File: config.mk
export PLATFORM = asap7
export DESIGN_NAME = imem_loader_flat
export DESIGN_NICKNAME = d
export VERILOG_FILES = /design/src/rtl/imem_loader_if.sv /design/src/rtl/imem_loader.sv /design/src/flat_wrapper.sv
export SDC_FILE = /design/constraint.sdc
export NUM_CORES = 1
export LEC_CHECK = 0
export ABC_AREA = 1
export BUFFER_PORTS_ARGS = -buffer_cell BUFx2_ASAP7_75t_R
export CORE_AREA = 1 1 12.6 12.8
export CORNER = BC
export CTS_BUF_LIST = BUFx8_ASAP7_75t_R
export CTS_CLUSTER_SIZE = 10
export DETAILED_ROUTE_END_ITERATION = 7
export DIE_AREA = 0 0 13.6 13.8
export PLACE_DENSITY_LB_ADDON = 0.2
export REMOVE_ABC_BUFFERS = 1
export SYNTH_ARGS = -nofsm -noshare
export SYNTH_HDL_FRONTEND = slang
export SYNTH_SLANG_ARGS = --single-unit
File: constraint.sdc
# times in ps, capacitances in fF
create_clock -name clk -period 450 [get_ports clk]
set_clock_uncertainty 15 [all_clocks]
set_input_delay 67.5 -clock clk [delete_from_list [all_inputs] [get_ports clk]]
set_output_delay 67.5 -clock clk [all_outputs]
set_load 5 [all_outputs]
File: src/rtl/imem_loader_if.sv
// imem_loader_if: byte-stream receive handshake plus instruction memory write port
// master: host side, drives rx_data/rx_valid and observes the memory write port
// slave:  loader side, accepts bytes via rx_ready and drives imem_we/imem_addr/imem_wdata
interface imem_loader_if;
  logic [7:0]  rx_data;
  logic        rx_valid;
  logic        rx_ready;
  logic        imem_we;
  logic [15:0] imem_addr;
  logic [15:0] imem_wdata;
  modport master(output rx_data, rx_valid, input rx_ready, imem_we, imem_addr, imem_wdata);
  modport slave(input rx_data, rx_valid, output rx_ready, imem_we, imem_addr, imem_wdata);
endinterface

File: src/rtl/imem_loader.sv
// imem_loader: loads a length-prefixed, XOR-checksummed byte stream into instruction memory as big-endian 16-bit words
// clk, rst      : clock and synchronous active-high reset
// i_start       : begins a load from IDLE, DONE or ERR
// ld (slave)    : rx_data/rx_valid/rx_ready byte handshake and imem_we/imem_addr/imem_wdata write port
// o_cpu_hold    : holds the datapath until a load completes with a good checksum
// o_done/o_error: load succeeded / failed (bad checksum or oversize length)
module imem_loader #(
  parameter logic [15:0] BASE_ADDR = 16'h0000,
  parameter logic [15:0] MAX_WORDS = 16'd1024
) (
  input  logic         clk,
  input  logic         rst,
  input  logic         i_start,
  imem_loader_if.slave ld,
  output logic         o_cpu_hold,
  output logic         o_done,
  output logic         o_error
);
  typedef enum logic [3:0] {
    S_IDLE, S_LEN_HI, S_LEN_LO, S_DATA_HI, S_DATA_LO, S_WRITE, S_CSUM, S_DONE, S_ERR
  } state_t;
  state_t      r_state, w_next;
  logic        r_rx_ready, r_we, r_cpu_hold, r_done, r_error;
  logic [15:0] r_addr, r_wdata, r_len, r_cnt;
  logic [7:0]  r_xor;
  logic        w_xfer, w_restart;
  logic [15:0] w_n, w_cnt_inc;
  assign w_xfer    = ld.rx_valid & r_rx_ready;
  assign w_restart = i_start & (r_state == S_IDLE | r_state == S_DONE | r_state == S_ERR);
  // full word count as seen while the low length byte is on the bus
  assign w_n       = {r_len[15:8], ld.rx_data};
  assign w_cnt_inc = r_cnt + 16'd1;
  always_comb begin
    w_next = r_state;
    case (r_state)
      S_IDLE, S_DONE, S_ERR: w_next = i_start ? S_LEN_HI : r_state;
      S_LEN_HI:  w_next = w_xfer ? S_LEN_LO : r_state;
      S_LEN_LO:  if (w_xfer) w_next = (w_n > MAX_WORDS) ? S_ERR : (w_n == 16'd0) ? S_CSUM : S_DATA_HI;
      S_DATA_HI: w_next = w_xfer ? S_DATA_LO : r_state;
      S_DATA_LO: w_next = w_xfer ? S_WRITE : r_state;
      S_WRITE:   w_next = (w_cnt_inc == r_len) ? S_CSUM : S_DATA_HI;
      S_CSUM:    if (w_xfer) w_next = (ld.rx_data == r_xor) ? S_DONE : S_ERR;
      default:   w_next = S_IDLE;
    endcase
  end
  // all outputs are registered decodes of the next state so they line up with r_state
  always_ff @(posedge clk) begin
    if (rst) begin
      r_state    <= S_IDLE;
      r_rx_ready <= 1'b0;
      r_we       <= 1'b0;
      r_cpu_hold <= 1'b1;
      r_done     <= 1'b0;
      r_error    <= 1'b0;
      r_addr     <= BASE_ADDR;
      r_wdata    <= 16'h0000;
      r_len      <= 16'h0000;
      r_cnt      <= 16'h0000;
      r_xor      <= 8'h00;
    end else begin
      r_state    <= w_next;
      r_rx_ready <= w_next inside {S_LEN_HI, S_LEN_LO, S_DATA_HI, S_DATA_LO, S_CSUM};
      r_we       <= w_next == S_WRITE;
      r_cpu_hold <= w_next != S_DONE;
      r_done     <= w_next == S_DONE;
      r_error    <= w_next == S_ERR;
      if (w_restart) begin
        r_xor  <= 8'h00;
        r_cnt  <= 16'h0000;
        r_addr <= BASE_ADDR;
      end
      if (w_xfer && r_state != S_CSUM) r_xor <= r_xor ^ ld.rx_data;
      if (w_xfer && r_state == S_LEN_HI) r_len[15:8] <= ld.rx_data;
      if (w_xfer && r_state == S_LEN_LO) r_len[7:0] <= ld.rx_data;
      if (w_xfer && r_state == S_DATA_HI) r_wdata[15:8] <= ld.rx_data;
      if (w_xfer && r_state == S_DATA_LO) r_wdata[7:0] <= ld.rx_data;
      if (r_state == S_WRITE) begin
        r_addr <= r_addr + 16'd2;
        r_cnt  <= w_cnt_inc;
      end
    end
  end
  assign ld.rx_ready   = r_rx_ready;
  assign ld.imem_we    = r_we;
  assign ld.imem_addr  = r_addr;
  assign ld.imem_wdata = r_wdata;
  assign o_cpu_hold    = r_cpu_hold;
  assign o_done        = r_done;
  assign o_error       = r_error;
endmodule
File: src/flat_wrapper.sv
// flat-port wrapper written by rule: the top's interface ports become plain ports
module imem_loader_flat 
#(
  parameter logic [15:0] BASE_ADDR = 16'h0000,
  parameter logic [15:0] MAX_WORDS = 16'd1024
)
  (clk, rst, i_start, o_cpu_hold, o_done, o_error, ld_rx_data, ld_rx_valid, ld_rx_ready, ld_imem_we, ld_imem_addr, ld_imem_wdata);
  imem_loader_if ld_i ();
  input  logic clk;
  input  logic rst;
  input  logic i_start;
  output logic o_cpu_hold;
  output logic o_done;
  output logic o_error;
  input wire logic [$bits(ld_i.rx_data)-1:0] ld_rx_data;
  input wire logic [$bits(ld_i.rx_valid)-1:0] ld_rx_valid;
  output wire logic [$bits(ld_i.rx_ready)-1:0] ld_rx_ready;
  output wire logic [$bits(ld_i.imem_we)-1:0] ld_imem_we;
  output wire logic [$bits(ld_i.imem_addr)-1:0] ld_imem_addr;
  output wire logic [$bits(ld_i.imem_wdata)-1:0] ld_imem_wdata;
  assign ld_i.rx_data = ld_rx_data;
  assign ld_i.rx_valid = ld_rx_valid;
  assign ld_rx_ready = ld_i.rx_ready;
  assign ld_imem_we = ld_i.imem_we;
  assign ld_imem_addr = ld_i.imem_addr;
  assign ld_imem_wdata = ld_i.imem_wdata;
  imem_loader #(.BASE_ADDR(BASE_ADDR), .MAX_WORDS(MAX_WORDS)) u_core (.clk(clk), .rst(rst), .i_start(i_start), .ld(ld_i), .o_cpu_hold(o_cpu_hold), .o_done(o_done), .o_error(o_error));
endmodule
File: asap7_excerpts/config.mk
# Some lines of asap7/config.mk
# The design's config.mk overrides what is set with ?=.
export DONT_USE_CELLS          = *x1p*_ASAP7* *xp*_ASAP7*
export DONT_USE_CELLS          += SDF* ICG*
export IO_PLACER_H             ?= M4
export IO_PLACER_V             ?= M5
export PLACE_DENSITY ?= 0.60
export MIN_ROUTING_LAYER       ?= M2
export MIN_CLK_ROUTING_LAYER   ?= M4
export MAX_ROUTING_LAYER       ?= M7
File: asap7_excerpts/tech.lef
# Some lines of asap7/lef/asap7_tech_1x_201209.lef
LAYER M2
  TYPE ROUTING ;
  DIRECTION HORIZONTAL ;
  WIDTH 0.018 ;
  PITCH 0.045 0.036 ;
END M2
LAYER M3
  TYPE ROUTING ;
  DIRECTION VERTICAL ;
  PITCH 0.036 ;
  WIDTH 0.018 ;
END M3
LAYER M4
  TYPE ROUTING ;
  DIRECTION HORIZONTAL ;
  PITCH 0.048 ;
  WIDTH 0.024 ;
END M4
LAYER M5
  TYPE ROUTING ;
  DIRECTION VERTICAL ;
  PITCH 0.048 ;
  WIDTH 0.024 ;
END M5
LAYER M6
  TYPE ROUTING ;
  DIRECTION HORIZONTAL ;
  PITCH 0.064 ;
  WIDTH 0.032 ;
END M6
LAYER M7
  TYPE ROUTING ;
  DIRECTION VERTICAL ;
  PITCH 0.064 ;
  WIDTH 0.032 ;
  TYPE ROUTING ;
  DIRECTION VERTICAL ;
END M7
# Some lines of asap7/lef/asap7sc7p5t_28_R_1x_220121a.lef
SITE asap7sc7p5t
  CLASS CORE ;
  SIZE 0.054 BY 0.270 ;
END asap7sc7p5t
File: asap7_excerpts/setRC.tcl
# Some lines of asap7/setRC.tcl
# Resistance in kohm and capacitance in fF, per um of wire. Final timing uses extracted values instead.
set_layer_rc -layer M2 -resistance 4.62311E-02 -capacitance 1.84542E-01
set_layer_rc -layer M3 -resistance 3.63251E-02 -capacitance 1.53955E-01
set_layer_rc -layer M4 -resistance 2.03083E-02 -capacitance 1.89434E-01
set_layer_rc -layer M5 -resistance 1.93005E-02 -capacitance 1.71593E-01
set_layer_rc -layer M6 -resistance 1.18619E-02 -capacitance 1.76146E-01
set_layer_rc -layer M7 -resistance 1.25311E-02 -capacitance 1.47030E-01
set_wire_rc -signal -resistance 3.23151E-02 -capacitance 1.73323E-01
set_wire_rc -clock -resistance 5.13971E-02 -capacitance 1.44549E-01
File: asap7_excerpts/cells.lib
/* Parts of the Liberty data used for synthesis and timing (excerpt, values as in the source).
   Cells: for some kinds of gate, the type with the most instances after synthesis (run 1). It also
   covers part of the worst setup path after layout (run 1). Delay tables are given for some arcs of
   that path. Where several tables fit an arc's edges, the slowest sets its delay; tables that set
   no delay on this path are left out. The other tables are samples, cut to their first index
   points. All files have the units and conditions of the first. Other cells, attributes and tables
   are omitted. */
/* asap7/lib/NLDM/asap7sc7p5t_AO_RVT_FF_nldm_211120.lib.gz */
library (asap7sc7p5t_AO_RVT_FF_nldm_211120) {
  delay_model : table_lookup;
  capacitive_load_unit (1,ff);
  leakage_power_unit : "1pW";
  time_unit : "1ps";
  voltage_unit : "1V";
  nom_temperature : 0;
  nom_voltage : 0.77;
  operating_conditions (PVT_0P77V_0C) {
    process : 1;
    temperature : 0;
    voltage : 0.77;
  }
  lu_table_template (delay_template_7x7_x1) {
    variable_1 : input_net_transition;
    variable_2 : total_output_net_capacitance;
  }
  cell (AOI211x1_ASAP7_75t_R) {
    area : 0.17496;
    pin (Y) {
      direction : output;
      function : "(!A1 * !B * !C) + (!A2 * !B * !C)";
      timing () {
        related_pin : "B";
        timing_sense : negative_unate;
        timing_type : combinational;
        when : "(!A1 * A2 * !C)";
        cell_rise (delay_template_7x7_x1) {
          index_1 ("5, 10, 20, 40, 80, 160, 320");
          index_2 ("0.72, 1.44, 2.88, 5.76, 11.52, 23.04, 46.08");
          values ( \
            "9.34377, 12.1395, 17.6404, 28.5354, 50.2681, 93.6737, 180.503", \
            "10.4852, 13.2972, 18.8207, 29.7336, 51.4898, 94.9293, 181.749", \
            "12.3582, 15.5187, 21.1629, 32.1186, 53.8118, 97.3441, 184.162", \
            "15.0348, 18.7888, 25.3818, 36.9332, 58.7543, 102.183, 188.991", \
            "18.7279, 23.4425, 31.3286, 45.1184, 68.4211, 111.756, 198.486", \
            "24.017, 29.9978, 40.1711, 57.068, 84.7081, 131.072, 218.229", \
            "31.5209, 39.2544, 52.1239, 73.6015, 108.132, 162.845, 256.548" \
          );
        }
      }
    }
    pin (A1) {
      direction : input;
      capacitance : 0.91577;
      rise_capacitance : 0.9071;
      fall_capacitance : 0.91577;
    }
    pin (A2) {
      direction : input;
      capacitance : 0.997;
      rise_capacitance : 0.981187;
      fall_capacitance : 0.997;
    }
    pin (B) {
      direction : input;
      capacitance : 0.975073;
      rise_capacitance : 0.958762;
      fall_capacitance : 0.975073;
    }
    pin (C) {
      direction : input;
      capacitance : 1.05968;
      rise_capacitance : 1.05968;
      fall_capacitance : 1.05803;
    }
  }
}
/* asap7/lib/NLDM/asap7sc7p5t_INVBUF_RVT_FF_nldm_220122.lib.gz */
library (asap7sc7p5t_INVBUF_RVT_FF_nldm_211120) {
  cell (INVx1_ASAP7_75t_R) {
    area : 0.04374;
    leakage_power () {
      value : 32.6162;
    }
    pin (Y) {
      direction : output;
      function : "!A";
    }
    pin (A) {
      direction : input;
      capacitance : 0.683716;
      rise_capacitance : 0.683678;
      fall_capacitance : 0.683716;
    }
  }
}
/* asap7/lib/NLDM/asap7sc7p5t_OA_RVT_FF_nldm_211120.lib.gz */
library (asap7sc7p5t_OA_RVT_FF_nldm_211120) {
  cell (OA21x2_ASAP7_75t_R) {
    area : 0.10206;
    leakage_power () {
      value : 118.393;
    }
    pin (Y) {
      direction : output;
      function : "(A1 * B) + (A2 * B)";
    }
    pin (A1) {
      direction : input;
      capacitance : 0.618357;
      rise_capacitance : 0.61012;
      fall_capacitance : 0.618357;
    }
    pin (A2) {
      direction : input;
      capacitance : 0.64849;
      rise_capacitance : 0.64849;
      fall_capacitance : 0.648421;
    }
    pin (B) {
      direction : input;
      capacitance : 0.636321;
      rise_capacitance : 0.636321;
      fall_capacitance : 0.629252;
    }
  }
}
/* asap7/lib/NLDM/asap7sc7p5t_SIMPLE_RVT_FF_nldm_211120.lib.gz */
library (asap7sc7p5t_SIMPLE_RVT_FF_nldm_250407) {
  lu_table_template (delay_template_7x7) {
    variable_1 : input_net_transition;
    variable_2 : total_output_net_capacitance;
  }
  cell (NAND2x1_ASAP7_75t_R) {
    area : 0.08748;
    cell_leakage_power : 73.0228;
    leakage_power () {
      value : 73.0228;
    }
    pin (Y) {
      direction : output;
      function : "(!A) + (!B)";
    }
    pin (A) {
      direction : input;
      capacitance : 1.07898;
      rise_capacitance : 1.07898;
      fall_capacitance : 1.04531;
    }
    pin (B) {
      direction : input;
      capacitance : 1.08055;
      rise_capacitance : 1.07894;
      fall_capacitance : 1.08055;
    }
  }
  cell (NOR2x1_ASAP7_75t_R) {
    area : 0.08748;
    cell_leakage_power : 45.8729;
    leakage_power () {
      value : 45.8729;
    }
    pin (Y) {
      direction : output;
      function : "(!A * !B)";
      timing () {
        related_pin : "A";
        timing_sense : negative_unate;
        timing_type : combinational;
        cell_rise (delay_template_7x7) {
          index_1 ("5, 10, 20, 40, 80, 160, 320");
          index_2 ("0.72, 1.44, 2.88, 5.76, 11.52, 23.04, 46.08");
          values ( \
            "6.86443, 8.7756, 12.5136, 19.903, 34.6269, 64.0376, 122.84", \
            "8.09743, 10.0696, 13.8263, 21.2394, 35.9857, 65.4102, 124.214", \
            "9.68593, 12.0373, 16.2116, 23.694, 38.4751, 67.9067, 126.715", \
            "11.8207, 14.7139, 19.708, 28.227, 43.2802, 72.8003, 131.671", \
            "14.3046, 18.1744, 24.5239, 34.8944, 52.2046, 82.3969, 141.324", \
            "17.0951, 22.3245, 30.7872, 44.084, 65.2124, 100.05, 160.623", \
            "20.6172, 27.5904, 38.7637, 56.2782, 83.3718, 126.063, 195.986" \
          );
        }
      }
    }
    pin (A) {
      direction : input;
      capacitance : 1.08944;
      rise_capacitance : 1.05275;
      fall_capacitance : 1.08944;
    }
    pin (B) {
      direction : input;
      capacitance : 1.10419;
      rise_capacitance : 1.10419;
      fall_capacitance : 1.10223;
    }
  }
}
/* asap7/lib/NLDM/asap7sc7p5t_SEQ_RVT_FF_nldm_220123.lib */
library (asap7sc7p5t_SEQ_RVT_FF_nldm_220123) {
  power_lut_template (passive_power_template_7x1) {
    variable_1 : input_transition_time;
  }
  cell (DFFHQNx1_ASAP7_75t_R) {
    area : 0.2916;
    leakage_power () {
      value : 150.698;
    }
    pin (QN) {
      direction : output;
      function : "IQN";
    }
    pin (CLK) {
      direction : input;
      capacitance : 0.52201;
      rise_capacitance : 0.517449;
      fall_capacitance : 0.52201;
      internal_power () {
        when : "(!D * !QN)";
        fall_power (passive_power_template_7x1) {
          index_1 ("5, 10");
          values ( \
            "0.729938, 0.724046" \
          );
        }
      }
    }
    pin (D) {
      direction : input;
      capacitance : 0.62135;
      rise_capacitance : 0.62135;
      fall_capacitance : 0.619256;
    }
    ff (IQN,IQNN) {
      clocked_on : "CLK";
      next_state : "!D";
    }
  }
}
# Word-level counts from Yosys, hierarchy flattened
# Cells that the tools add are included.
dict set report totals {
  word_cells 68
  inputBits 12
  ff_bits 81
  out_inout_bits 37
}
dict set report op_classes {
  addsub 2
  bitwise 5
  n_lt_le_gt_ge 1
  eq_ne 20
  n_reduce_logical 11
  mux 16
}
# op count
set ops {}
lappend ops {{two-way mux 16 bit} 3}
lappend ops {{equality test 4 x 3 -> 1 bit (second input constant)} 8}
lappend ops {{two-way mux 4 bit} 8}
lappend ops {{one-hot mux 4 bit (7 select lines)} 1}
lappend ops {{adder 16 x 1 -> 16 bit (second input constant)} 1}
lappend ops {{adder 16 x 2 -> 16 bit (second input constant)} 1}
lappend ops {{equality test 16 bit} 1}
lappend ops {{equality test 4 x 2 -> 1 bit (second input constant)} 4}
lappend ops {{> comparator 16 x 11 -> 1 bit (second input constant)} 1}
lappend ops {{logical NOT 16 bit} 1}
lappend ops {{two-way mux 8 bit} 2}
lappend ops {{equality test 4 x 1 -> 1 bit (second input constant)} 2}
lappend ops {{equality test 4 bit (second input constant)} 2}
lappend ops {{equality test 8 bit} 1}
lappend ops {{!= test 4 x 3 -> 1 bit (second input constant)} 2}
lappend ops {{bitwise XOR 8 bit} 1}
lappend ops {{two-way mux 3 bit} 2}
lappend ops {{logical AND 1 bit} 5}
lappend ops {{nonzero test 5 bit} 1}
lappend ops {{logical NOT 4 bit} 1}
lappend ops {{nonzero test 2 bit} 2}
lappend ops {{OR reduction 3 bit} 1}
lappend ops {{bitwise AND 1 bit} 2}
lappend ops {{OR 1 bit} 2}

# Logic depth before layout (Yosys ltp)
# Gate-level depths: netlist (run 1).
dict set report depth {
  ltp_word 7
  ltp_mapped 15
  mapped_depth_nobuf 15
}

# Least setup slack after synthesis (run 1)
# OpenSTA, ideal clock, no wires.
dict set report synth_path {
  path_type {register to register}
  startpoint {reg u_core.r_cnt[2]}
  endpoint {reg u_core.r_rx_ready, in the netlist u_core.ld.rx_ready}
  path_slack_ps 153.5
  setup_ps 15.4
  path_stages_with_launch 13
  t_arrival_ps 266.1
  path_cell_list {DFFHQNx1 > NOR2x1 > NAND2x2 > NOR2x2 > AOI21x1 > NOR2x1 > XOR2x2 > NOR2x1 > NAND3x1 > OAI21x1 > NAND2x2 > NOR3x1 > NOR2x2}
}
dict set report synth_via {
  elab_chain_len 6
  elab_cells_between_ends 10
  cone_classes {1 x add/sub; 6 x eq/ne; 2 x mux; 1 x reduce/logical}
}
# item line_no
set synth_lines {}
lappend synth_lines {{from (decl)} imem_loader.sv:24} ;# logic [15:0] r_addr, r_wdata, r_len, r_cnt;
lappend synth_lines {{from (signal assigned)} imem_loader.sv:79} ;# r_cnt <= w_cnt_inc;
lappend synth_lines {{adder 16 x 1 -> 16 bit (*)} imem_loader.sv:32} ;# assign w_cnt_inc = r_cnt + 16'd1;
lappend synth_lines {{equality test 16 bit (*)} imem_loader.sv:41} ;# S_WRITE: w_next = (w_cnt_inc == r_len) ? S_CSUM : S_DATA_HI;
lappend synth_lines {{two-way mux 3 bit (*)} imem_loader.sv:41}
lappend synth_lines {{one-hot mux 4 bit (7 select lines) (*)} imem_loader.sv:35} ;# case (r_state)
lappend synth_lines {{equality test 4 x 1 -> 1 bit (tied with other cells)} imem_loader.sv:62} ;# r_rx_ready <= w_next inside {S_LEN_HI, S_LEN_LO, S_DATA_HI, S_DATA_LO, S_CSUM};
lappend synth_lines {{nonzero test 5 bit (*)} imem_loader.sv:62}
lappend synth_lines {{to (signal assigned)} imem_loader.sv:62}
lappend synth_lines {{to (decl)} imem_loader.sv:23} ;# logic r_rx_ready, r_we, r_cpu_hold, r_done, r_error;
# Every way passes the cells marked *; elsewhere a longest branch is shown, timed or not.
# A chain may end at the register's enable or synchronous reset.

# Worst setup path after layout (run 1)
dict set report layout_path {
  startpoint {reg u_core.r_state[1]}
  endpoint {reg u_core.r_addr[11], in the netlist u_core.ld.imem_addr[11]}
}
dict set report layout_via {
  elab_chain_len 5
  elab_cells_between_ends 9
  cone_classes {3 x eq/ne; 1 x mux; 3 x bitwise; 2 x reduce/logical}
}
# item line_no
set layout_lines {}
lappend layout_lines {{from (decl)} imem_loader.sv:22} ;# state_t r_state, w_next;
lappend layout_lines {{from (signal assigned)} imem_loader.sv:61} ;# r_state <= w_next;
lappend layout_lines {{equality test 4 x 3 -> 1 bit / logical NOT 4 bit (equally long branches)} imem_loader.sv:29} ;# assign w_restart = i_start & (r_state == S_IDLE | r_state == S_DONE | r_state == S_ERR);
lappend layout_lines {{OR 1 bit (2 in a row)} imem_loader.sv:29}
lappend layout_lines {{bitwise AND 1 bit} imem_loader.sv:29}
lappend layout_lines {{nonzero test 2 bit (no line)} -}
lappend layout_lines {{to (signal assigned)} imem_loader.sv:78} ;# r_addr <= r_addr + 16'd2;
lappend layout_lines {{to (decl)} imem_loader.sv:24}
# Several ways; a longest one is shown, not always the timed one.

# The excerpt's cells in the synthesized netlist (run 1)
# cell_type count total_area_um2
set synth_cell_usage {}
lappend synth_cell_usage {INVx1 116 5.074}
lappend synth_cell_usage {DFFHQNx1 79 23.036}
lappend synth_cell_usage {NAND2x1 55 4.811}
lappend synth_cell_usage {NOR2x1 53 4.636}
lappend synth_cell_usage {OA21x2 50 5.103}
lappend synth_cell_usage {AOI211x1 2 0.350}
lappend synth_cell_usage {{other types (28)} 257 29.539}
lappend synth_cell_usage {{all cells} 612 72.550}

# Worst setup path after layout (run 1), arc by arc
# Loads are pin plus wire capacitance. Wire resistance can move a delay away from a plain table lookup.
dict set report layout_launch {
  path_type {register to register}
  launch_clk_at_ps 41.5
}
# cell_type pins edges wire_delay_in_ps input_slew_ps fanout load_cap_fF arc_delay_ps
set layout_arcs {}
lappend layout_arcs {DFFHQNx1 {CLK -> QN} {rise -> fall} 0.0 13.3 5 5.10 50.5}
lappend layout_arcs {INVx1 {A -> Y} {fall -> rise} 0.4 37.0 4 3.24 21.7}
lappend layout_arcs {NOR2x1 {B -> Y} {rise -> fall} 0.2 28.0 7 6.71 26.5}
lappend layout_arcs {AND2x4 {A -> Y} {fall -> fall} 1.2 46.3 19 19.92 35.3}
lappend layout_arcs {NOR2x1 {A -> Y} {fall -> rise} 2.6 32.8 23 18.08 53.9}
lappend layout_arcs {INVx1 {A -> Y} {rise -> fall} 5.2 117.8 9 12.50 62.8}
lappend layout_arcs {OA22x2 {A2 -> Y} {fall -> fall} 0.4 86.7 1 1.10 33.9}
lappend layout_arcs {AOI211x1 {B -> Y} {fall -> rise} 0.1 10.2 1 1.12 12.0}
dict set report layout_path_end {
  t_arrival_ps 348.5
  t_required_ps 464.1
  path_slack_ps 115.7
}

==> results of run 1 <==
==> synth_stat cells, types with 3 or more instances <==
cell type	n
INVx1	116
DFFHQNx1	79
NAND2x1	55
NOR2x1	53
OA21x2	50
AND2x2	48
OAI21x1	23
AO32x1	21
BUFx2	19
AOI21x1	18
NAND3x1	18
AO21x1	15
OA211x2	14
AND3x1	13
XOR2x2	13
XNOR2x2	9
NOR3x1	8
OAI22x1	7
OR3x1	5
NAND2x2	4
NOR2x2	4
INVx2	3
OR4x1	3
==> cell type report <==
| type | instances | area [µm²] |
|---|---|---|
| Clock inverter | 3 | 0.233 |
| Tap cell | 86 | 2.51 |
| Inverter | 120 | 5.34 |
| Tie cell | 1 | 0.0437 |
| Sequential cell | 79 | 23.0 |
| Clock buffer | 11 | 1.92 |
| Multi-Input combinational cell | 391 | 42.5 |
| Timing Repair Buffer | 48 | 3.57 |
| Fill cell | 729 | 55.1 |
==> registers in the layout, summed over array words and instances (netlist names) <==
register / flops
u_core.r_state: 3
u_core.o_error: 1
u_core.ld.imem_addr: 15
u_core.r_cnt: 16
u_core.ld.rx_ready: 1
u_core.r_len: 16
u_core.r_xor: 8
u_core.ld.imem_we: 1
u_core.ld.imem_wdata: 16
u_core.o_cpu_hold: 1
u_core.o_done: 1
==> per-layer routing <==
layer | part of all wire (%) | GRT usage [%] | routed length [µm]
M4 | 7.8 | 3.02 | 108
M6 | 0 | 0 | 0
M2 | 39 | 20.1 | 541
M5 | 1.9 | 2.04 | 27
M3 | 51 | 20.0 | 714
M7 | 0 | 0 | 0
==> logic make-up (layout without fill, tap and decap cells) <==
family	count (synthesis)	in the layout
and+or+nand+nor	216	216
AOI/OAI and AO/OA	153	153
buffers and inverters	141	182
other	1	1
xor gates and xnor gates	22	22
DFF	79	79
==> power groups by stage <==
stage | clock [mW] | combinational, mW | sequential (mW)
floorplan | 0 | 0.0437 | 0.281
global placement | 0 | 0.0548 | 0.282
detailed placement | 0 | 0.0549 | 0.282
CTS | 0.213 | 0.0550 | 0.273
global route | 0.221 | 0.0575 | 0.273
finish | 0.211 | 0.0550 | 0.273
==> through the flow <==
step                utilization, %  instances  hold slack [ps]
floorplan                        -        591             21.4
global placement              57.4        725             24.2
detailed placement            57.4        725             24.1
CTS                           59.0        739             24.4
global route                  59.0        739             25.2
finish                        59.0        739             24.3
==> worst max-delay path by stage <==
stage | start | end | slack (ps) | cells after the start
after global placement | u_core.r_state[1] | u_core.ld.imem_addr[6] | 121 | 7
after CTS | u_core.r_state[1] | u_core.ld.imem_addr[11] | 119 | 7
after detailed placement | u_core.r_cnt[0] | u_core.ld.rx_ready | 116 | 12
final | u_core.r_state[1] | u_core.ld.imem_addr[11] | 116 | 7
after floorplan | u_core.r_cnt[0] | u_core.ld.rx_ready | 134 | 13
after global routing | u_core.r_state[1] | u_core.ld.imem_addr[11] | 105 | 7
==> results.sh, run 1 <==
export IMPL_status="finished, final reports clean"
export IMPL_synthSimpleGateAreaFrac_pct=30.0
export IMPL_worst_path_max_fanout=23
export IMPL_die_area_um2=188
export IMPL_max_slew_worst_pin_slew_ps=122
export IMPL_rsz0062_at_grt="false"
export IMPL_portBuffers=47
export IMPL_critical_path_required_ps=464
export IMPL_critPathKind="reg -> reg"
export IMPL_maximum_number_of_pins_on_one_net_before_global_route_repair=48
export IMPL_cts_root_buffer="BUFx8"
export IMPL_overflow=0
export IMPL_num_antenna_cells=0
export IMPL_synth_comb_area_leader="simple AND/OR/NAND/NOR gates"
export IMPL_synth_cell_types=34
export IMPL_synth_main_ff_cell="DFFHQNx1"
export IMPL_power_switching_fraction_pct=24.9
export IMPL_initial_utilization_pct=54.1
export IMPL_clock_sinks=79
export IMPL_power_sequential_fraction_pct=50.7
export IMPL_leakagePower_nw=52.9
export IMPL_syn_instance_count=612
export IMPL_cts_max_level=3
export IMPL_drc_violations_left=0
export IMPL_post_cts_resize_count=0
export IMPL_post_cts_setup_inserts=0
export IMPL_max_clock_path_buffers=2
export IMPL_fin_crit_ps=334
export IMPL_core_region_area_um2=134
export IMPL_gr_usage_all_layers_pct=9.33
export IMPL_postRouteAntennaNets=0
export IMPL_area_growth_syn_to_layout_pct=9.04
export IMPL_rows=43
export IMPL_global_route_wire_length_before_repair_um=2240
export IMPL_power_frac_clock_pct=39.1
export IMPL_ir_worst_vdd_mv=2.51
export IMPL_ff2ff_setup_slack_ps=116
export IMPL_timing_max_cap_violations=0
export IMPL_post_synth_instance_area_um2=72.6
export IMPL_cp_slowest_stage_delay_ps=63
export IMPL_hold_viol_final=0
export IMPL_worst_ep_arrival_time_ps=348
export IMPL_drt_total_wl_um=1390
export IMPL_synth_area_leader_cell="DFFHQNx1"
export IMPL_clock_edge_transition_at_the_registers_on_the_reported_setup_and_hold_paths_ps=13
export IMPL_top_library_cells_by_usage_in_the_layout_fill_and_taps_aside="INVx1, DFFHQNx1, NAND2x1, NOR2x1, OA21x2"
export IMPL_maxClockFrequency_mhz=2990
export IMPL_report_final_slew_viol_count=0
export IMPL_finalSetupViolations=0
export IMPL_dp_hpwl_um=1040
export IMPL_cp_slowest_cell="INVx1"
export IMPL_cp_cell_sequence="INVx1 > NOR2x1 > AND2x4 > NOR2x1 > INVx1 > OA22x2 > AOI211x1"
export IMPL_place_congestion=0.563
export IMPL_synthesized_area_fraction_occupied_by_xor_and_xnor_cells_pct=4.86
export IMPL_top_level_pins=49
export IMPL_vias=5096
export IMPL_drt_iter0_drc=69
export IMPL_avgSynthCellArea_um2=0.119
export IMPL_ys_seq_area_share_pct=31.8
export IMPL_cts_inserted_buffers=9
export IMPL_worst_path_dominant_cell_family="simple AND/OR/NAND/NOR gates"
export IMPL_endpoint_of_the_worst_hold_timing_path="u_core.r_len[0]"
export IMPL_power_density_nw_per_um2=6820
export IMPL_hold_path_class="reg -> reg"
export IMPL_finalCritPeriodShare_pct=74.3
export IMPL_flip_flop_and_latch_count_after_synthesis=79
export IMPL_share_comb_of_total_power_pct=10.2
export IMPL_layout_drive_gt1_share_pct=32.6
export IMPL_layout_commonest_cell="INVx1"
export IMPL_number_of_iterations_in_the_first_detailed_routing_pass=3
export IMPL_synth_compound_area_share_pct=23.6
export IMPL_crit_buf_inv=2
export IMPL_fin_setup_tns_ps=0
export IMPL_power_total_uw=539
export IMPL_synth_async_reset_ratio_pct=0
export IMPL_final_worst_slack_ps=116
export IMPL_count_of_hold_fix_buffers_inserted_at_cts=0
export IMPL_r2r_end="u_core.ld.imem_addr[11]"
export IMPL_final_area_um2=79.1
export IMPL_synthDominantCellAreaShare_pct=31.8
export IMPL_first_global_vias=4777
export IMPL_clkLatencyLatePin_ps=42
export IMPL_synth_fa_ha_area_share_pct=0
export IMPL_p_int_uw=405
export IMPL_vias_per_cell=6.90
export IMPL_ys_warn_count=1
export IMPL_worstReg2RegStart="u_core.r_state[1]"
export IMPL_chipHeight_um=13.8
export IMPL_worst_hold_stages=1
export IMPL_timing_hold_worst_start="u_core.r_len[0]"
export IMPL_critPathLaunchType="flip-flop"
export IMPL_tritoncts_clock_tree="done"
export IMPL_floorplan_die_width_um=13.6
export IMPL_slew_headroom_pct=61.7
export IMPL_power_switching_uw=134
export IMPL_wl_per_cell_um=1.88
export IMPL_place_area_um2=77.0
export IMPL_ff2ff_path_depth=7
export IMPL_finish_net_count=662
export IMPL_place_worst_setup_slack_ps=116
export IMPL_netlist_top_cells_area="DFFHQNx1, OA21x2, INVx1, NAND2x1, NOR2x1"
export IMPL_setup_worst_path_end_class="flip-flop"
No activity file was read; power rests on OpenSTA's default activity.
==> run 2, diff against run 1 <==
==> constraint.sdc (replaced) <==
# times in ps, capacitances in fF
create_clock -name clk -period 280 [get_ports clk]
set_clock_uncertainty 15 [all_clocks]
set_input_delay 42 -clock clk [delete_from_list [all_inputs] [get_ports clk]]
set_output_delay 42 -clock clk [all_outputs]
set_load 5 [all_outputs]
==> run 2 against run 1 <==
Core utilization grew 3.4 points. Count of clock-buffer cells in the layout shrank 1. Via count grew 5.0%. Setup slack lost 110 ps. Global-route usage grew 0.38 points. Non-clock buffer count grew 42. Fmax grew 22%. Combinational power grew 66%. Final area grew 5.8%. Clock power grew 66%. First-iteration DRC count grew 96%.
==> results.sh, run 2 (synthesis results as in run 1) <==
export IMPL_final_worst_slack_ps=6.43
export IMPL_instances_no_fill=783
export IMPL_maxClockFrequency_mhz=3660
export IMPL_number_of_iterations_in_the_first_detailed_routing_pass=4
export IMPL_area_growth_syn_to_layout_pct=15.4
export IMPL_drt_iter0_drc=135
export IMPL_layout_commonest_cell="INVx1"
export IMPL_wl_per_cell_um=1.85
export IMPL_fin_crit_ps=274
export IMPL_finalCritPeriodShare_pct=97.7
export IMPL_final_area_um2=83.7
export IMPL_status="finished, final reports clean"
export IMPL_worst_path_max_fanout=7
export IMPL_power_density_nw_per_um2=10500
export IMPL_dp_hpwl_um=1090
export IMPL_critPathLaunchType="flip-flop"
export IMPL_cts_inserted_buffers=9
export IMPL_critical_path_required_ps=293
export IMPL_portBuffers=47
export IMPL_place_area_um2=79.6
export IMPL_worst_ep_arrival_time_ps=287
export IMPL_floorplan_die_width_um=13.6
export IMPL_vias_per_cell=6.83
export IMPL_place_inst=755
export IMPL_place_worst_setup_slack_ps=4.54
export IMPL_tritoncts_clock_tree="done"
export IMPL_max_slew_worst_pin_slew_ps=94.6
export IMPL_postRouteAntennaNets=0
export IMPL_finish_net_count=704
export IMPL_maximum_number_of_pins_on_one_net_before_global_route_repair=45
export IMPL_report_final_slew_viol_count=0
export IMPL_ir_worst_vdd_mv=4.94
export IMPL_multi_input_area_um2=43.0
export IMPL_chipHeight_um=13.8
export IMPL_clock_edge_transition_at_the_registers_on_the_reported_setup_and_hold_paths_ps=14
export IMPL_slew_headroom_pct=70.4
export IMPL_leakagePower_nw=58.9
export IMPL_worst_hold_stages=2
export IMPL_num_antenna_cells=0
export IMPL_first_global_vias=4927
export IMPL_top_library_cells_by_usage_in_the_layout_fill_and_taps_aside="INVx1, DFFHQNx1, NAND2x1, NOR2x1, OA21x2"
export IMPL_timing_hold_worst_start="rst"
export IMPL_top_level_pins=49
export IMPL_worstReg2RegStart="u_core.r_cnt[7]"
export IMPL_drt_total_wl_um=1450
export IMPL_cts_root_buffer="BUFx8"
export IMPL_max_clock_path_buffers=2
export IMPL_die_area_um2=188
export IMPL_critPathKind="reg -> reg"
export IMPL_timing_max_cap_violations=0
export IMPL_clkLatencyLatePin_ps=42
export IMPL_initial_utilization_pct=54.1
export IMPL_finalSetupViolations=0
export IMPL_ff2ff_path_depth=13
export IMPL_clock_sinks=79
export IMPL_hold_path_class="in -> reg"
export IMPL_setup_worst_path_end_class="flip-flop"
export IMPL_place_congestion=0.581
export IMPL_gr_usage_all_layers_pct=9.71
export IMPL_cts_max_level=3
export IMPL_hold_viol_final=0
export IMPL_filler_cell_count=748
export IMPL_startpoint="u_core.r_cnt[7]"
export IMPL_layout_drive_gt1_share_pct=37.7
export IMPL_global_route_wire_length_before_repair_um=2340
export IMPL_core_region_area_um2=134
export IMPL_fin_setup_tns_ps=0
export IMPL_power_total_uw=881
export IMPL_overflow=0
export IMPL_rows=43
export IMPL_drc_violations_left=0
export IMPL_ff_latch_area_um2=23.0
export IMPL_vias=5349
## run 2: repair_timing
action | in CTS | in global routing
setup buffers | 0 | 12
setup endpoints to repair | 0 | 1
endpoints found under the hold margin | 0 | 0
hold buffers | 0 | 0
gates resized for setup | 0 | 11
## run 2: path summary, 6_finish.rpt
kind | endpoint | slack, ps
max | u_core.o_cpu_hold | 6
min reg2reg | u_core.r_len[0] | 25
max reg2reg | u_core.o_cpu_hold | 6
min | u_core.ld.imem_addr[11] | 3
## run 2: metrics by stage
stage	utilization (%)	hold WS, ps
4_1_cts	61.2	1.60
5_1_grt	62.4	3.15
2_1_floorplan	-	21.4
3_5_place_dp	59.3	24.2
3_3_place_gp	59.3	23.2
6_report	62.4	3.40
## run 2: power by group
part           total [mW]  switching, mW  internal (mW)
Combinational      0.0914         0.0545         0.0369
Clock               0.351          0.176          0.175
Sequential          0.439        0.00554          0.433
Total               0.881          0.236          0.645
## run 2: layout make-up
class	instances	share of cell area, %
clock buffers	10	2.09
clock inverters	6	0.871
inverters	120	6.39
multi-input cells	391	51.3
flip-flops and latches	79	27.5
well taps	86	2.99
tie cells	1	0.0522
repair buffers	90	8.79
## run 2: critical path, cell delays in order (launching register included)
cell and delay, ps:
DFFHQNx1 42, NOR2x1 15, NAND2x1 20, NOR2x2 23
BUFx3 21, NAND2x2 10, NAND2x1 9, XOR2x2 25
NOR2x1 9, NAND3x1 12, NOR2x1 10, NAND2x1 10
OAI21x1 16, NAND3x2 19
## run 2: per-layer routing
| metal | GRT usage, % | vias up | wire [µm] |
|---|---|---|---|
| M1 | - | 2129 | - |
| M2 | 21.7 | 2923 | 571 |
| M3 | 20.1 | 254 | 734 |
| M4 | 2.50 | 43 | 107 |
| M5 | 2.87 | 0 | 36 |
| M6 | 0 | 0 | 0 |
| M7 | 0 | - | 0 |
==> run 3, diff against run 2 <==
--- a/config.mk
+++ b/config.mk
@@ -13,7 +13,7 @@
 export CTS_CLUSTER_SIZE = 10
 export DETAILED_ROUTE_END_ITERATION = 7
 export DIE_AREA = 0 0 13.6 13.8
-export PLACE_DENSITY_LB_ADDON = 0.2
+export PLACE_DENSITY_LB_ADDON = 0.15
 export REMOVE_ABC_BUFFERS = 1
 export SYNTH_ARGS = -nofsm -noshare
 export SYNTH_HDL_FRONTEND = slang
==> run 3 against run 2 <==
Cell count increased by 0.51%. Register-to-register slack about the same. Via count decreased by 1.4%. Sequential power about the same. First-iteration DRC count decreased by 42%. Hold slack improved by 0.72 ps. Power decreased by 1.0%. Fmax increased by 0.36%. Core utilization about the same. Sequential share of layout area about the same. Wire length increased by 0.48%. Critical endpoint is now u_core.ld.rx_ready. Highest routed layer unchanged.
==> results.sh, run 3 (synthesis results as in run 1) <==
export IMPL_status="finished, final reports clean"
export IMPL_maximum_number_of_pins_on_one_net_before_global_route_repair=41
export IMPL_hold_path_class="in -> reg"
export IMPL_critical_path_required_ps=298
export IMPL_worst_hold_stages=2
export IMPL_cts_root_buffer="BUFx8"
export IMPL_ff2ff_path_depth=14
export IMPL_top_level_pins=49
export IMPL_clkLatencyLatePin_ps=42
export IMPL_gr_usage_all_layers_pct=9.84
export IMPL_drc_violations_left=0
export IMPL_m2_demand_to_capacity_share_in_global_routing_pct=22.8
export IMPL_worstReg2RegStart="u_core.r_cnt[7]"
export IMPL_vias_per_cell=6.70
export IMPL_cts_max_level=3
export IMPL_finalCritPeriodShare_pct=97.4
export IMPL_global_route_wire_length_before_repair_um=2370
export IMPL_report_final_slew_viol_count=0
export IMPL_slew_headroom_pct=74.5
export IMPL_tritoncts_clock_tree="done"
export IMPL_number_of_iterations_in_the_first_detailed_routing_pass=4
export IMPL_setup_worst_path_end_class="flip-flop"
export IMPL_portBuffers=47
export IMPL_leakagePower_nw=59.3
export IMPL_maxClockFrequency_mhz=3670
export IMPL_floorplan_die_width_um=13.6
export IMPL_layout_commonest_cell="INVx1"
export IMPL_hold_ws_ps=4.11
export IMPL_postRouteAntennaNets=0
export IMPL_critPathKind="reg -> reg"
export IMPL_chipHeight_um=13.8
export IMPL_first_global_vias=5032
export IMPL_overflow=0
export IMPL_max_slew_worst_pin_slew_ps=81.7
export IMPL_power_total_uw=872
export IMPL_finish_net_count=709
export IMPL_power_density_nw_per_um2=10400
export IMPL_initial_utilization_pct=54.1
export IMPL_busiest_layer="M2"
export IMPL_fin_crit_ps=273
export IMPL_gr_usage_m3_pct=19.9
export IMPL_drt_iter0_drc=78
export IMPL_worst_ep_arrival_time_ps=291
export IMPL_layout_drive_gt1_share_pct=37.5
export IMPL_worst_path_max_fanout=7
export IMPL_cts_inserted_buffers=9
export IMPL_finalSetupViolations=0
export IMPL_vias=5272
export IMPL_max_clock_path_buffers=2
export IMPL_clock_sinks=79
export IMPL_dp_hpwl_um=1100
export IMPL_m4_global_route_usage_pct=2.24
export IMPL_ir_worst_vdd_mv=4.82
export IMPL_startpoint="u_core.r_cnt[7]"
export IMPL_drt_total_wl_um=1460
export IMPL_timing_max_cap_violations=0
export IMPL_critPathLaunchType="flip-flop"
export IMPL_hold_viol_final=0
export IMPL_timing_hold_worst_start="rst"
export IMPL_clock_edge_transition_at_the_registers_on_the_reported_setup_and_hold_paths_ps=13
export IMPL_rows=43
export IMPL_top_library_cells_by_usage_in_the_layout_fill_and_taps_aside="INVx1, DFFHQNx1, NAND2x1, NOR2x1, OA21x2"
export IMPL_place_congestion=0.574
export IMPL_die_area_um2=188
export IMPL_num_antenna_cells=0
export IMPL_area_growth_syn_to_layout_pct=15.3
export IMPL_core_region_area_um2=134
export IMPL_wl_per_cell_um=1.85
-- run 3: metrics by stage --
stage	cell area, µm²	std cells	setup slack, ps	util [%]	TNS (ps)
global route	83.7	787	-0.670	62.4	-0.670
finish	83.7	787	7.41	62.4	0
global placement	79.8	758	6.70	59.5	0
CTS	82.0	773	5.29	61.1	0
floorplan	70.9	591	-35.6	-	-141
detailed placement	79.8	758	1.91	59.5	0
-- run 3: worst paths after layout --
kind	endpoint	slack, ps
max	u_core.ld.rx_ready	7
min	u_core.ld.imem_addr[11]	4
max reg2reg	u_core.ld.rx_ready	7
min reg2reg	u_core.r_len[0]	23
-- run 3: power breakdown --
group / total [mW] / internal (mW) / switching [mW]
logic: 0.0920 / 0.0367 / 0.0553
clock network: 0.341 / 0.183 / 0.158
registers: 0.439 / 0.434 / 0.00550
-- run 3: critical path: stages (launching register included) --
cell and delay (ps):
DFFHQNx1 41, NOR2x1 14, NAND2x1 14, BUFx3 16, NOR2x2 14, BUFx3 18, AOI21x1 15, NOR2x1 14
XOR2x2 28, NAND3x1 9, NOR2x1 9, NAND2x1 8, OAI21x1 19, NOR3x1 20, NOR2x2 8
-- run 3: final cells by class --
| cell class | instances | area (µm²) |
|---|---|---|
| Timing Repair Buffer | 95 | 7.86 |
| Tap cell | 86 | 2.51 |
| Clock inverter | 4 | 0.262 |
| Multi-Input combinational cell | 391 | 42.7 |
| Inverter | 120 | 5.34 |
| Clock buffer | 11 | 1.92 |
| Sequential cell | 79 | 23.0 |
| Fill cell | 740 | 50.5 |
| Tie cell | 1 | 0.0437 |
-- run 3: routing by layer --
| layer | vias up | wire [µm] |
|---|---|---|
| M6 | 0 | 0 |
| M4 | 49 | 94 |
| M1 | 2139 | - |
| M5 | 0 | 36 |
| M3 | 249 | 732 |
| M7 | - | 0 |
| M2 | 2835 | 593 |
-- run 3: repair_timing --
| item | in CTS | in global routing |
|---|---|---|
| endpoints found under the setup margin | 0 | 2 |
| setup buffers | 0 | 14 |
| hold buffers | 0 | 0 |
| resized for setup | 0 | 3 |
